`src/rtl/locked_counter_pkg.sv`:
```
// Shared types and constants for the key-locked up/down counter.
// Holds the FSM state encoding and the default unlock key.
// No logic lives here.
package locked_counter_pkg;

    typedef enum logic [1:0] {
        LOCKED   = 2'd0,
        CHECK    = 2'd1,
        UNLOCKED = 2'd2,
        LOCKOUT  = 2'd3
    } state_t;

    localparam logic [15:0] DEFAULT_KEY_VALUE = 16'hA5C3;

endpackage

```
`src/rtl/locked_counter_key_checker.sv`:
```
// Serial key shift register, key comparator and failed-attempt counter.
// Latency: match/lockout_hit are combinational during the CHECK cycle.
// Backpressure: none; shifting is gated by the caller.
//
// Ports: clk, rst (async, active-high), shift_en/key_bit (serial load,
// MSB first), check_en (high during CHECK), match and lockout_hit
// (single-cycle pulses consumed by the top-level FSM).
// Macro LOCKED_COUNTER_LOCKOUT_EN enables fail_cnt and lockout_hit.
module key_checker
    import locked_counter_pkg::*;
#(
    parameter int                   KEY_SIZE  = 16,
    parameter logic [KEY_SIZE-1:0]  KEY_VALUE = KEY_SIZE'(DEFAULT_KEY_VALUE),
    parameter int                   MAX_TRIES = 3
) (
    input  logic clk,
    input  logic rst,
    input  logic shift_en,
    input  logic key_bit,
    input  logic check_en,
    output logic match,
    output logic lockout_hit
);

    logic [KEY_SIZE-1:0] key_sr;
    logic                key_eq;

    assign key_eq = (key_sr == KEY_VALUE);
    assign match  = check_en && key_eq;

    // The register is wiped after every check so a failed attempt never
    // leaves usable key material behind.
    always_ff @(posedge clk or posedge rst) begin
        if (rst) begin
            key_sr <= '0;
        end else if (check_en) begin
            key_sr <= '0;
        end else if (shift_en) begin
            key_sr <= {key_sr[KEY_SIZE-2:0], key_bit};
        end
    end

`ifdef LOCKED_COUNTER_LOCKOUT_EN
    localparam int FW = $clog2(MAX_TRIES + 1);

    logic [FW-1:0] fail_cnt;
    logic [FW-1:0] fail_inc;

    assign fail_inc    = fail_cnt + FW'(1);
    assign lockout_hit = check_en && !key_eq && (fail_inc == FW'(MAX_TRIES));

    // Counts consecutive failures; a good key resets the streak.
    // Cannot overflow: the MAX_TRIES-th failure parks the FSM in LOCKOUT.
    always_ff @(posedge clk or posedge rst) begin
        if (rst) begin
            fail_cnt <= '0;
        end else if (check_en) begin
            fail_cnt <= key_eq ? '0 : fail_inc;
        end
    end
`else
    assign lockout_hit = 1'b0;
`endif

endmodule

```
`src/rtl/locked_counter.sv`:
```
// Key-locked up/down counter: output forced to zero until the right key is entered.
// Latency: key_check to unlocked is 2 cycles; incr/decr to data_out is 1 cycle.
// Backpressure: none; requests arriving in the wrong state are dropped.
//
// Ports: clk, rst (async, active-high); key_shift/key_bit serial key load
// (MSB first); key_check starts a comparison; relock returns to LOCKED;
// do_incr/do_decr count requests; data_out/unlocked/locked_out are decodes
// of registered state.
// Macro LOCKED_COUNTER_LOCKOUT_EN enables permanent lockout after
// MAX_TRIES consecutive failed checks (cleared only by rst).
module locked_counter
    import locked_counter_pkg::*;
#(
    parameter int                   WIDTH     = 8,
    parameter int                   KEY_SIZE  = 16,
    parameter logic [KEY_SIZE-1:0]  KEY_VALUE = KEY_SIZE'(DEFAULT_KEY_VALUE),
    parameter int                   MAX_TRIES = 3
) (
    input  logic             clk,
    input  logic             rst,
    input  logic             key_shift,
    input  logic             key_bit,
    input  logic             key_check,
    input  logic             relock,
    input  logic             do_incr,
    input  logic             do_decr,
    output logic [WIDTH-1:0] data_out,
    output logic             unlocked,
    output logic             locked_out
);

    state_t           state;
    state_t           state_nxt;
    logic [WIDTH-1:0] count;
    logic             match;
    logic             lockout_hit;

    key_checker #(
        .KEY_SIZE  (KEY_SIZE),
        .KEY_VALUE (KEY_VALUE),
        .MAX_TRIES (MAX_TRIES)
    ) u_key_checker (
        .clk         (clk),
        .rst         (rst),
        .shift_en    ((state == LOCKED) && key_shift),
        .key_bit     (key_bit),
        .check_en    (state == CHECK),
        .match       (match),
        .lockout_hit (lockout_hit)
    );

    // State register
    always_ff @(posedge clk or posedge rst) begin
        if (rst) begin
            state <= LOCKED;
        end else begin
            state <= state_nxt;
        end
    end

    // Next-state logic
    always_comb begin
        state_nxt = state;
        case (state)
            LOCKED:   if (key_check) state_nxt = CHECK;
            CHECK: begin
                if (match)            state_nxt = UNLOCKED;
                else if (lockout_hit) state_nxt = LOCKOUT;
                else                  state_nxt = LOCKED;
            end
            UNLOCKED: if (relock) state_nxt = LOCKED;
            LOCKOUT:  state_nxt = LOCKOUT;
            default:  state_nxt = LOCKED;
        endcase
    end

    // Counter only moves while unlocked; relock wins over a same-cycle
    // request, and incr+decr together cancel out.
    always_ff @(posedge clk or posedge rst) begin
        if (rst) begin
            count <= '0;
        end else if ((state == UNLOCKED) && !relock) begin
            if (do_incr && !do_decr) begin
                count <= count + WIDTH'(1);
            end else if (do_decr && !do_incr) begin
                count <= count - WIDTH'(1);
            end
        end
    end

    // Output decode
    always_comb begin
        unlocked = (state == UNLOCKED);
        data_out = unlocked ? count : '0;
`ifdef LOCKED_COUNTER_LOCKOUT_EN
        locked_out = (state == LOCKOUT);
`else
        locked_out = 1'b0;
`endif
    end

endmodule

```
`config.mk`:
```
export PLATFORM = ihp-sg13g2
export DESIGN_NAME = locked_counter
export DESIGN_NICKNAME = d
export VERILOG_FILES = /design/src/rtl/locked_counter_pkg.sv /design/src/rtl/locked_counter_key_checker.sv /design/src/rtl/locked_counter.sv
export SDC_FILE = /design/constraint.sdc
export NUM_CORES = 1
export LEC_CHECK = 0
export ABC_AREA = 1
export BUFFER_PORTS_ARGS = -buffer_cell sg13g2_buf_4
export CORE_MARGIN = 20
export CORE_UTILIZATION = 45
export CTS_CLUSTER_SIZE = 4
export DETAILED_ROUTE_END_ITERATION = 10
export PLACE_DENSITY = 0.65
export RECOVER_POWER = 100
export SLEW_MARGIN = 20
export SYNTH_ARGS = -nofsm -noshare
export SYNTH_HDL_FRONTEND = slang
export SYNTH_HIERARCHICAL = 1
export SYNTH_SLANG_ARGS = --single-unit
```
`constraint.sdc`:
```
create_clock -name clk -period 1.25 [get_ports clk]
set_clock_uncertainty 0.2 [all_clocks]
set_input_delay 0.125 -clock clk [delete_from_list [all_inputs] [get_ports clk]]
set_output_delay 0.125 -clock clk [all_outputs]
set_load 0.1 [all_outputs]
```
==> flow_summary.yaml, run 1 <==
outcome:
  status: "completed"
finish:
  fillers: 308
  area_growth_pct: 26.53
  drive_gt1_share_pct: 26.72
  instances_no_fill: 232
  stdcell_area_sq_um: 3306
  final_util_pct: 60.69
  antenna_cells: 0
  nNetsFinal: 240
synthesis:
  synth_cell_types: 23
  synth_top_area_share_pct: 48.75
  synthesis.nets: 191
  yosysSeqAreaShare_pct: 48.75
  synth_warnings: 4
  netlist_top_cells_area: "dfrbpq_1, nand2_1, o21ai_1"
  syn_area_sq_um: 2613
  yosysTopAreaCell: "dfrbpq_1"
  postSynthCellCount: 183
  synth.ff_latch_count: 26
  syn_avg_cell_area_sq_um: 14.28
timing:
  worst_slew_pin_slew_ps: 252.9
  finalSetupTns_ps: 0
  drv_fanout: 0
  hold_viol: 0
  rsz0062_at_grt: "true"
  clock.fmax_mhz: 821.0
  slew_headroom_pct: 89.92
  slew_viol_final: 0
  setup_viol: 0
  min_period_ps: 1218
  period_share_pct: 97.44
global_routing:
  gr-total-overflow: 0
  grt_pass1_vias: 1275
  grt_pass1_wl_mm: 7.329
  grt_antenna_before_repair: 0
  grt_usage_pct: 4.821
  grt_max_degree: 9
route:
  drtIter0Drc: 74
  wl_per_cell_microns: 19.69
  vias_per_cell: 5.384
  vias: 1249
  first_pass_iters: 4
  routed_wl_mm: 4.569
  drc: 0
  ant_nets: 0
clocking:
  root_buffer: "buf_4"
  cts_made_buffers: 5
  h-tree-depth: 2
  clk_pin_slew_ps: 50
  cts_tree: "done"
  clock_latency_ps: 200
  clockBufferDepth: 2
  clkSinkCount: 26
power:
  ir_drop_uv: 5419
  p_per_area_nw_per_um2: 991.6
  finalPower_mw: 3.278
  p_leak_nw: 152.2
min_path:
  worst_hold_path.endpoint: "u_key_checker/key_sr[14]"
  hold_path.class: "in -> reg"
  min_from: "key_shift"
  hold_depth: 4
placement:
  gp_congestion: 0.5064
  place_hpwl_mm: 3.262
  dp.cells: 210
  placed_area_sq_um: 2979
  port_buffers: 16
die:
  die-area_sq_um: 13500
  num_rows: 19
  die_w_microns: 116.2
  die_h_microns: 116.2
  tapcell.inserted: 0
  boundaryPins: 18
  initial_core_util_pct: 47.97
  fp.coreArea_sq_um: 5447
setup_path:
  reg2reg_to: "count[7]"
  cp_max_fo: 3
  required_ps: 1140
  cp.arrival_ps: 1100
  critPathLaunchType: "register"
  rr_worst_depth: 9
  ff2ff_setup_slack_ps: 30
  rr_startpoint: "count[1]"
  path_class: "reg -> reg"
  endpoint_kind: "register"
job:
  drv_cap: 0
[area by class of cell]
type                            instances  area, sq um  share of cell area, %
Clock buffer                            5        72.58                  2.195
Clock inverter                          2        10.89                 0.3293
Inverter                               32        206.8                  6.257
Multi-Input combinational cell        118         1130                  34.19
Sequential cell                        26         1279                  38.69
Tie cell                                2        14.52                 0.4391
Timing Repair Buffer                   47        591.5                  17.89
[kinds of logic after synthesis]
| family | synth area share, % |
|---|---|
| xor+xnor | 5.000 |
| simple gates | 25.69 |
| compound gates | 10.55 |
| flops | 48.75 |
| other cells | 0.5556 |
| buf+inv | 9.445 |
[Yosys cell counts, drive strengths merged]
cell     n
nand3   10
buf      5
inv     32
nor2b    5
nand2   36
xnor2    9
dfrbpq  26
a22oi    1
nor2    19
nand2b   6
o21ai   20
nor3     3
a21oi    8
tielo    2
and3     1
[timing repair]
item,4_1_cts,5_1_grt
pin swaps,2,10
hold buffers,4,0
gates resized for setup,8,8
gates cloned,0,0
endpoints found under the hold margin,6,0
setup buffers,1,10
endpoints found under the setup margin,9,15
[cell usage in the layout (no fill, tap or decap), drive strengths merged]
master,count
dfrbpq,26
nand2,36
and3,1
dlygate4sd2,1
dlygate4sd3,4
a21oi,8
tielo,2
nor3,3
nor2b,5
nor2,19
nand3,10
buf,47
a22oi,1
nand2b,6
xnor2,9
o21ai,20
inv,34
[through the flow]
| step | setup slack, ps | hold slack, ps |
|---|---|---|
| floorplan | -170.6 | 35.37 |
| global placement | 12.88 | 69.42 |
| detailed placement | -34.30 | 73.62 |
| CTS | 1.841 | 8.449 |
| global route | -76.82 | 9.483 |
| finish | 31.97 | 13.99 |
[routing by layer]
layer   vias to the layer above  routed length [microns]  track usage (%)
Metal1                      674                        -                -
Metal4                        0                      126                0
Metal3                       22                     2166            8.438
Metal5                        -                        0                0
Metal2                      553                     2276            11.14
[state kept, by name (all words and copies together), names as in the netlist]
name	count
count	8
state	2
u_key_checker/key_sr	16
[worst max path at each step]
stage,from,endpoint,slack [ps],cells after the start
after floorplan,state[1],data_out[0],-170,4
after global placement,do_incr,count[6],10,10
after detailed placement,do_incr,count[7],-30,9
after CTS,state[1],data_out[7],2,6
after global routing,count[1],count[6],-80,11
final,count[1],count[7],30,9
[power breakdown]
group,switching (mW),internal [mW]
combinational,0.879,0.579
clock,0.181,0.153
sequential,0.114,1.37
total,1.17,2.10
[critical path, stage by stage (launching register included)]
cell,delay [ps]
dfrbpq_2,200
inv_4,30
nand3_1,120
a21oi_2,110
nand2_2,70
nand3_1,80
nand2_2,80
nand2_2,40
nand3_1,80
xnor2_1,100
Power figures use the tool's default switching activity.
==> run 2, diff against run 1 <==
--- a/config.mk
+++ b/config.mk
@@ -5,13 +5,12 @@
 export SDC_FILE = /design/constraint.sdc
 export NUM_CORES = 1
 export LEC_CHECK = 0
-export ABC_AREA = 1
 export BUFFER_PORTS_ARGS = -buffer_cell sg13g2_buf_4
 export CORE_MARGIN = 20
 export CORE_UTILIZATION = 45
 export CTS_CLUSTER_SIZE = 4
 export DETAILED_ROUTE_END_ITERATION = 10
-export PLACE_DENSITY = 0.65
+export PLACE_DENSITY = 0.66
 export RECOVER_POWER = 100
 export SLEW_MARGIN = 20
 export SYNTH_ARGS = -nofsm -noshare
==> run 2 against run 1 <==
  * Cell area down 8.5%
  * Critical endpoint is now data_out[0]
  * Synthesized cell count down 16%
  * Routed wire length down 15%
  * Largest power group unchanged
  * Highest routed layer unchanged
==> flow_summary.yaml, run 2 <==
finish:
  nNetsFinal: 197
  top_regs: "u_key_checker/key_sr: 16 flops, count: 8 flops, state: 2 flops"
  drive_gt1_share_pct: 18.52
  final_common_cell: "dfrbpq_1"
  largest_register_ffs: 16
  top_register: "u_key_checker/key_sr"
  stdcell_area_sq_um: 3025
  area_growth_pct: 22.21
  antenna_cells: 0
  mostFrequentLayoutCells: "dfrbpq_1, nand2_1, a21oi_1, nand2b_1, buf_1"
timing:
  drv_fanout: 0
  slew_viol_final: 0
  worst_slew_pin_slew_ps: 226.8
  min_period_ps: 1183
  period_share_pct: 94.67
  clock.fmax_mhz: 845.0
  rsz0062_at_grt: "true"
  hold_viol: 0
  slew_headroom_pct: 90.96
  setup_viol: 0
synthesis:
  synth_warnings: 4
  postSynthCellCount: 154
  synth_cell_types: 25
  synth_flop_cell: "dfrbpq_1"
  synthMostInstantiatedCell: "dfrbpq_1"
  synthTopCellsByCount: "dfrbpq_1, nand2_1, a21oi_1, nand2b_1, xnor2_1"
  syn_area_sq_um: 2475
  synth_top_area_share_pct: 51.47
  syn_avg_cell_area_sq_um: 16.07
  netlist_top_cells_area: "dfrbpq_1, a21oi_1, nand2b_1"
  synth.ff_latch_count: 26
  yosysSeqAreaShare_pct: 51.47
  synthesis.nets: 162
  yosysTopAreaCell: "dfrbpq_1"
die:
  tapcell.inserted: 0
  die_h_microns: 114.2
  die-area_sq_um: 13030
  fp.coreArea_sq_um: 5030
  boundaryPins: 18
  initial_core_util_pct: 49.21
  num_rows: 18
  die_w_microns: 114.2
route:
  vias_per_cell: 5.714
  drc: 0
  ant_nets: 0
  first_pass_iters: 4
  wl_per_cell_microns: 20.61
  routed_wl_mm: 3.895
  drtIter0Drc: 35
  vias: 1080
clocking:
  clockBufferDepth: 2
  h-tree-depth: 2
  cts_tree: "done"
  clk_pin_slew_ps: 40
  cts_made_buffers: 5
  clkSinkCount: 26
  root_buffer: "buf_4"
  clock_latency_ps: 200
outcome:
  status: "completed"
global_routing:
  grt_pass1_wl_mm: 6.609
  gr-total-overflow: 0
  grt_max_degree: 9
  grt_pass1_vias: 1113
  grt_usage_pct: 4.692
  grt_antenna_before_repair: 0
placement:
  gp_congestion: 0.4634
  placed_area_sq_um: 2814
  place_hpwl_mm: 3.030
  port_buffers: 16
setup_path:
  path_class: "reg -> out"
  max_stage_delay_ps: 200
  endpoint_kind: "primary output"
  critPathLaunchType: "register"
  crit_path_cell_trace: "nand2b_2, buf_1, nor2_1, buf_8"
  required_ps: 930
  cp_max_fo: 4
  critPathSlowestCell: "dfrbpq_1"
  cp.arrival_ps: 860
power:
  seqPwrFrac_pct: 51.5
  pwr-share-comb_pct: 37.0
  switchingPower_uw: 891.2
  ir_drop_uv: 10750
  clockPowerShare_pct: 11.5
  p_per_area_nw_per_um2: 933.1
  internal_power_mw: 1.931
  finalPower_mw: 2.822
  p_leak_nw: 145.6
  switching_share_pct: 31.58
job:
  drv_cap: 0
min_path:
  hold_path.class: "in -> reg"
run 2: cell count changes in the layout (fill, tap and decap cells not counted), sizes merged, moves of 10 or more:
cell    before  now
nand3       10    0
nand2b       6   18
buf         47   37
nand2       36   21
inv         34   11
o21ai       20    7
a21oi        8   18
nor2        19    7
run 2: path summary, 6_finish.rpt:
check | startpoint | cells past startpoint | end | slack, ps
worst max-delay path | state[0] | 4 | data_out[0] | 70
worst min-delay path | do_decr | 5 | count[1] | 70
worst max register to register | u_key_checker/key_sr[2] | 5 | state[1] | 80
worst min register to register | count[7] | 1 | count[7] | 80
max in group asynchronous | rst | 3 | u_key_checker/key_sr[11] | 350
min in group asynchronous | rst | 2 | u_key_checker/key_sr[7] | 200
run 2: area by class of cell:
cell class / count / area (sq um)
Clock buffer: 5 / 72.58
Clock inverter: 2 / 10.89
Fill cell: 267 / 2005
Inverter: 9 / 50.80
Multi-Input combinational cell: 109 / 1076
Sequential cell: 26 / 1274
Tie cell: 2 / 14.52
Timing Repair Buffer: 36 / 526.2
run 2: power groups by stage:
stage	Clock [mW]	Sequential, mW	Combinational (mW)
2_1_floorplan	0	1.45	0.715
3_3_place_gp	0	1.47	0.947
3_5_place_dp	0	1.47	0.959
4_1_cts	0.335	1.45	0.988
5_1_grt	0.374	1.47	1.13
6_report	0.324	1.45	1.04
run 2: critical path, delay by kind of cell, from the launching register on:
kind,cells,cell delay (ps)
AND/OR/NAND/NOR,2,230
buffers and inverters,2,230
flip-flops,1,200
run 2: layer usage:
layer	GRT usage, %	up-vias	routed length, microns
Metal1	-	596	-
Metal2	11.83	467	2116
Metal3	7.467	17	1702
Metal4	0	0	76
Metal5	0	-	0
run 2: logic make-up after synthesis:
group,share of synthesized area [%]
and+or+nand+nor,27.42
xor gates and xnor gates,5.865
DFF,51.47
AOI/OAI and AO/OA,9.603
buffers and inverters,5.059
other,0.5865
run 2: stage by stage:
stage	utilization, %	setup TNS [ps]	setup slack, ps	instances	hold WS [ps]
after CTS	58.91	0	9.853	189	57.65
after global placement	55.95	0	102.1	178	71.21
after global routing	60.14	-78.58	-29.86	189	75.65
after floorplan	-	-161.9	-53.97	154	8.399
final	60.14	0	66.63	189	66.69
after detailed placement	55.95	0	95.24	178	70.70
run 2: timing repair:
action,4_1_cts,5_1_grt
setup buffers,1,0
endpoints found under the setup margin,8,9
resized for setup,1,8
pin swaps,0,1
hold endpoints to repair,3,0
hold buffers,3,0
==> run 3, diff against run 2 <==
--- a/config.mk
+++ b/config.mk
@@ -7,10 +7,9 @@
 export LEC_CHECK = 0
 export BUFFER_PORTS_ARGS = -buffer_cell sg13g2_buf_4
 export CORE_MARGIN = 20
-export CORE_UTILIZATION = 45
+export CORE_UTILIZATION = 38
 export CTS_CLUSTER_SIZE = 4
 export DETAILED_ROUTE_END_ITERATION = 10
-export PLACE_DENSITY = 0.66
 export RECOVER_POWER = 100
 export SLEW_MARGIN = 20
 export SYNTH_ARGS = -nofsm -noshare
==> run 3 against run 2 <==
  * Critical path depth is the same
  * Hold slack improved by 14 ps
  * Fmax fell by 0.38%
  * Critical path type unchanged
  * Critical endpoint unchanged
  * Largest power group unchanged
==> flow_summary.yaml, run 3 (synthesized netlist as in run 2, its figures left out) <==
outcome:
  status: "completed"
die:
  tapcell.inserted: 0
  die_w_microns: 120.7
  initial_core_util_pct: 40.84
  num_rows: 20
  die-area_sq_um: 14570
  die_h_microns: 120.7
  fp.coreArea_sq_um: 6060
  boundaryPins: 18
route:
  wl_per_cell_microns: 22.67
  drtIter0Drc: 79
  drc: 0
  vias: 1131
  routed_wl_mm: 4.240
  wl_metal3_mm: 1.787
  drt-metal2-wl_mm: 2.375
  ant_nets: 0
  metal4_length_microns: 76
  vias_per_cell: 6.048
  first_pass_iters: 4
global_routing:
  grt_pass1_wl_mm: 6.912
  grt_antenna_before_repair: 0
  use_metal3_pct: 6.230
  gr-total-overflow: 0
  metal2_usage_pct: 11.88
  grt_usage_pct: 4.346
  grt_pass1_vias: 1149
  grtUsagemetal4_pct: 0
  busiest_layer: "Metal2"
  grt_max_degree: 9
power:
  p_per_area_nw_per_um2: 943.4
  internal_power_mw: 1.884
  pwr-share-comb_pct: 35.5
  switching_share_pct: 32.36
  seqPwrFrac_pct: 52.6
  ir_drop_uv: 4944
  clockPowerShare_pct: 11.9
  switchingPower_uw: 901.1
  p_leak_nw: 210.4
setup_path:
  reg2reg_to: "count[5]"
  rr_startpoint: "state[0]"
  max_stage_delay_ps: 200
  rr_worst_depth: 6
  cp.arrival_ps: 860
  critPathLaunchType: "register"
  crit_buf_inv: 2
  cp_max_fo: 4
  cp_top_family: "buffers and inverters"
  required_ps: 930
  endpoint_kind: "primary output"
  startpoint: "state[0]"
  ff2ff_setup_slack_ps: 90
  path_class: "reg -> out"
  crit_path_cell_trace: "nand2b_2, buf_1, nor2_1, buf_4"
  critPathSlowestCell: "dfrbpq_2"
finish:
  area_growth_pct: 19.28
  fillers: 357
  top_regs: "u_key_checker/key_sr: 16 flops, count: 8 flops, state: 2 flops"
  mostFrequentLayoutCells: "dfrbpq_1, nand2_1, a21oi_1, nand2b_1, buf_1"
  drive_gt1_share_pct: 18.18
  top_register: "u_key_checker/key_sr"
  largest_register_ffs: 16
  final_util_pct: 48.71
  seqCellArea_sq_um: 1276
  nNetsFinal: 195
  antenna_cells: 0
  multi_input_area_sq_um: 1072
  final_common_cell: "dfrbpq_1"
placement:
  place_hpwl_mm: 3.273
  gp_congestion: 0.4708
  port_buffers: 16
clocking:
  h-tree-depth: 2
  clkSinkCount: 26
  clockBufferDepth: 2
  clock_latency_ps: 200
  cts_tree: "done"
  cts_made_buffers: 5
  clk_pin_slew_ps: 50
  root_buffer: "buf_4"
min_path:
  min_from: "key_shift"
  hold_path.class: "in -> reg"
  hold_depth: 4
  worst_hold_path.endpoint: "u_key_checker/key_sr[5]"
timing:
  period_share_pct: 95.03
  worst_slew_pin_slew_ps: 214.1
  setup_viol: 0
  finalSetupTns_ps: 0
  clock.fmax_mhz: 841.8
  drv_fanout: 0
  min_period_ps: 1188
  slew_viol_final: 0
  hold_viol: 0
  rsz0062_at_grt: "true"
  slew_headroom_pct: 91.46
job:
  drv_cap: 0
-- run 3: changes by cell type in the layout (fill, tap and decap cells not counted), sizes merged --
cell  before  now
buf       37   35
-- run 3: power groups by stage --
| stage | clock network [mW] | logic, mW | registers [mW] |
|---|---|---|---|
| 5_1_grt | 0.370 | 1.07 | 1.48 |
| 2_1_floorplan | 0 | 0.715 | 1.45 |
| 4_1_cts | 0.340 | 0.951 | 1.46 |
| 3_5_place_dp | 0 | 0.931 | 1.48 |
| 3_3_place_gp | 0 | 0.920 | 1.47 |
| 6_report | 0.332 | 0.988 | 1.46 |
-- run 3: timing repair --
action	CTS	global route
pin swaps	0	2
endpoints found under the setup margin	8	10
cloned	0	0
gates resized for setup	0	9
setup buffers	1	0
hold endpoints to repair	3	0
hold buffers	3	0
-- run 3: worst max path at each step --
stage	end	slack, ps	cells after the start
floorplan	data_out[0]	-50	2
global placement	state[1]	50	6
detailed placement	state[1]	50	6
CTS	data_out[2]	8	4
global route	count[6]	-4	4
finish	data_out[0]	60	4
-- run 3: per-stage QoR --
stage / setup slack [ps] / instances / power [mW] / hold WS, ps / cell area, sq um
5_1_grt: -3.675 / 187 / 2.922 / 94.42 / 2952
3_5_place_dp: 50.81 / 176 / 2.407 / 79.10 / 2769
6_report: 62.09 / 187 / 2.785 / 80.47 / 2952
3_3_place_gp: 51.90 / 176 / 2.385 / 72.05 / 2769
4_1_cts: 8.484 / 187 / 2.750 / 49.02 / 2908
2_1_floorplan: -53.97 / 154 / 2.165 / 8.399 / 2486
-- run 3: cell type report --
type,count,area share (%)
Sequential cell,26,43.21
Clock buffer,5,2.459
Multi-Input combinational cell,109,36.32
Tie cell,2,0.4917
Inverter,9,1.721
Timing Repair Buffer,34,15.43
Clock inverter,2,0.3688
-- run 3: tightest hold or removal path, stage by stage --
cell	delay, ps
buf_4	60
and3_1	150
nand2_1	60
a21oi_1	50
-- run 3: per-layer routing --
metal / vias up / share of wire (%)
Metal1: 593 / -
Metal2: 519 / 56
Metal3: 19 / 42
Metal4: 0 / 1.8
Metal5: - / 0
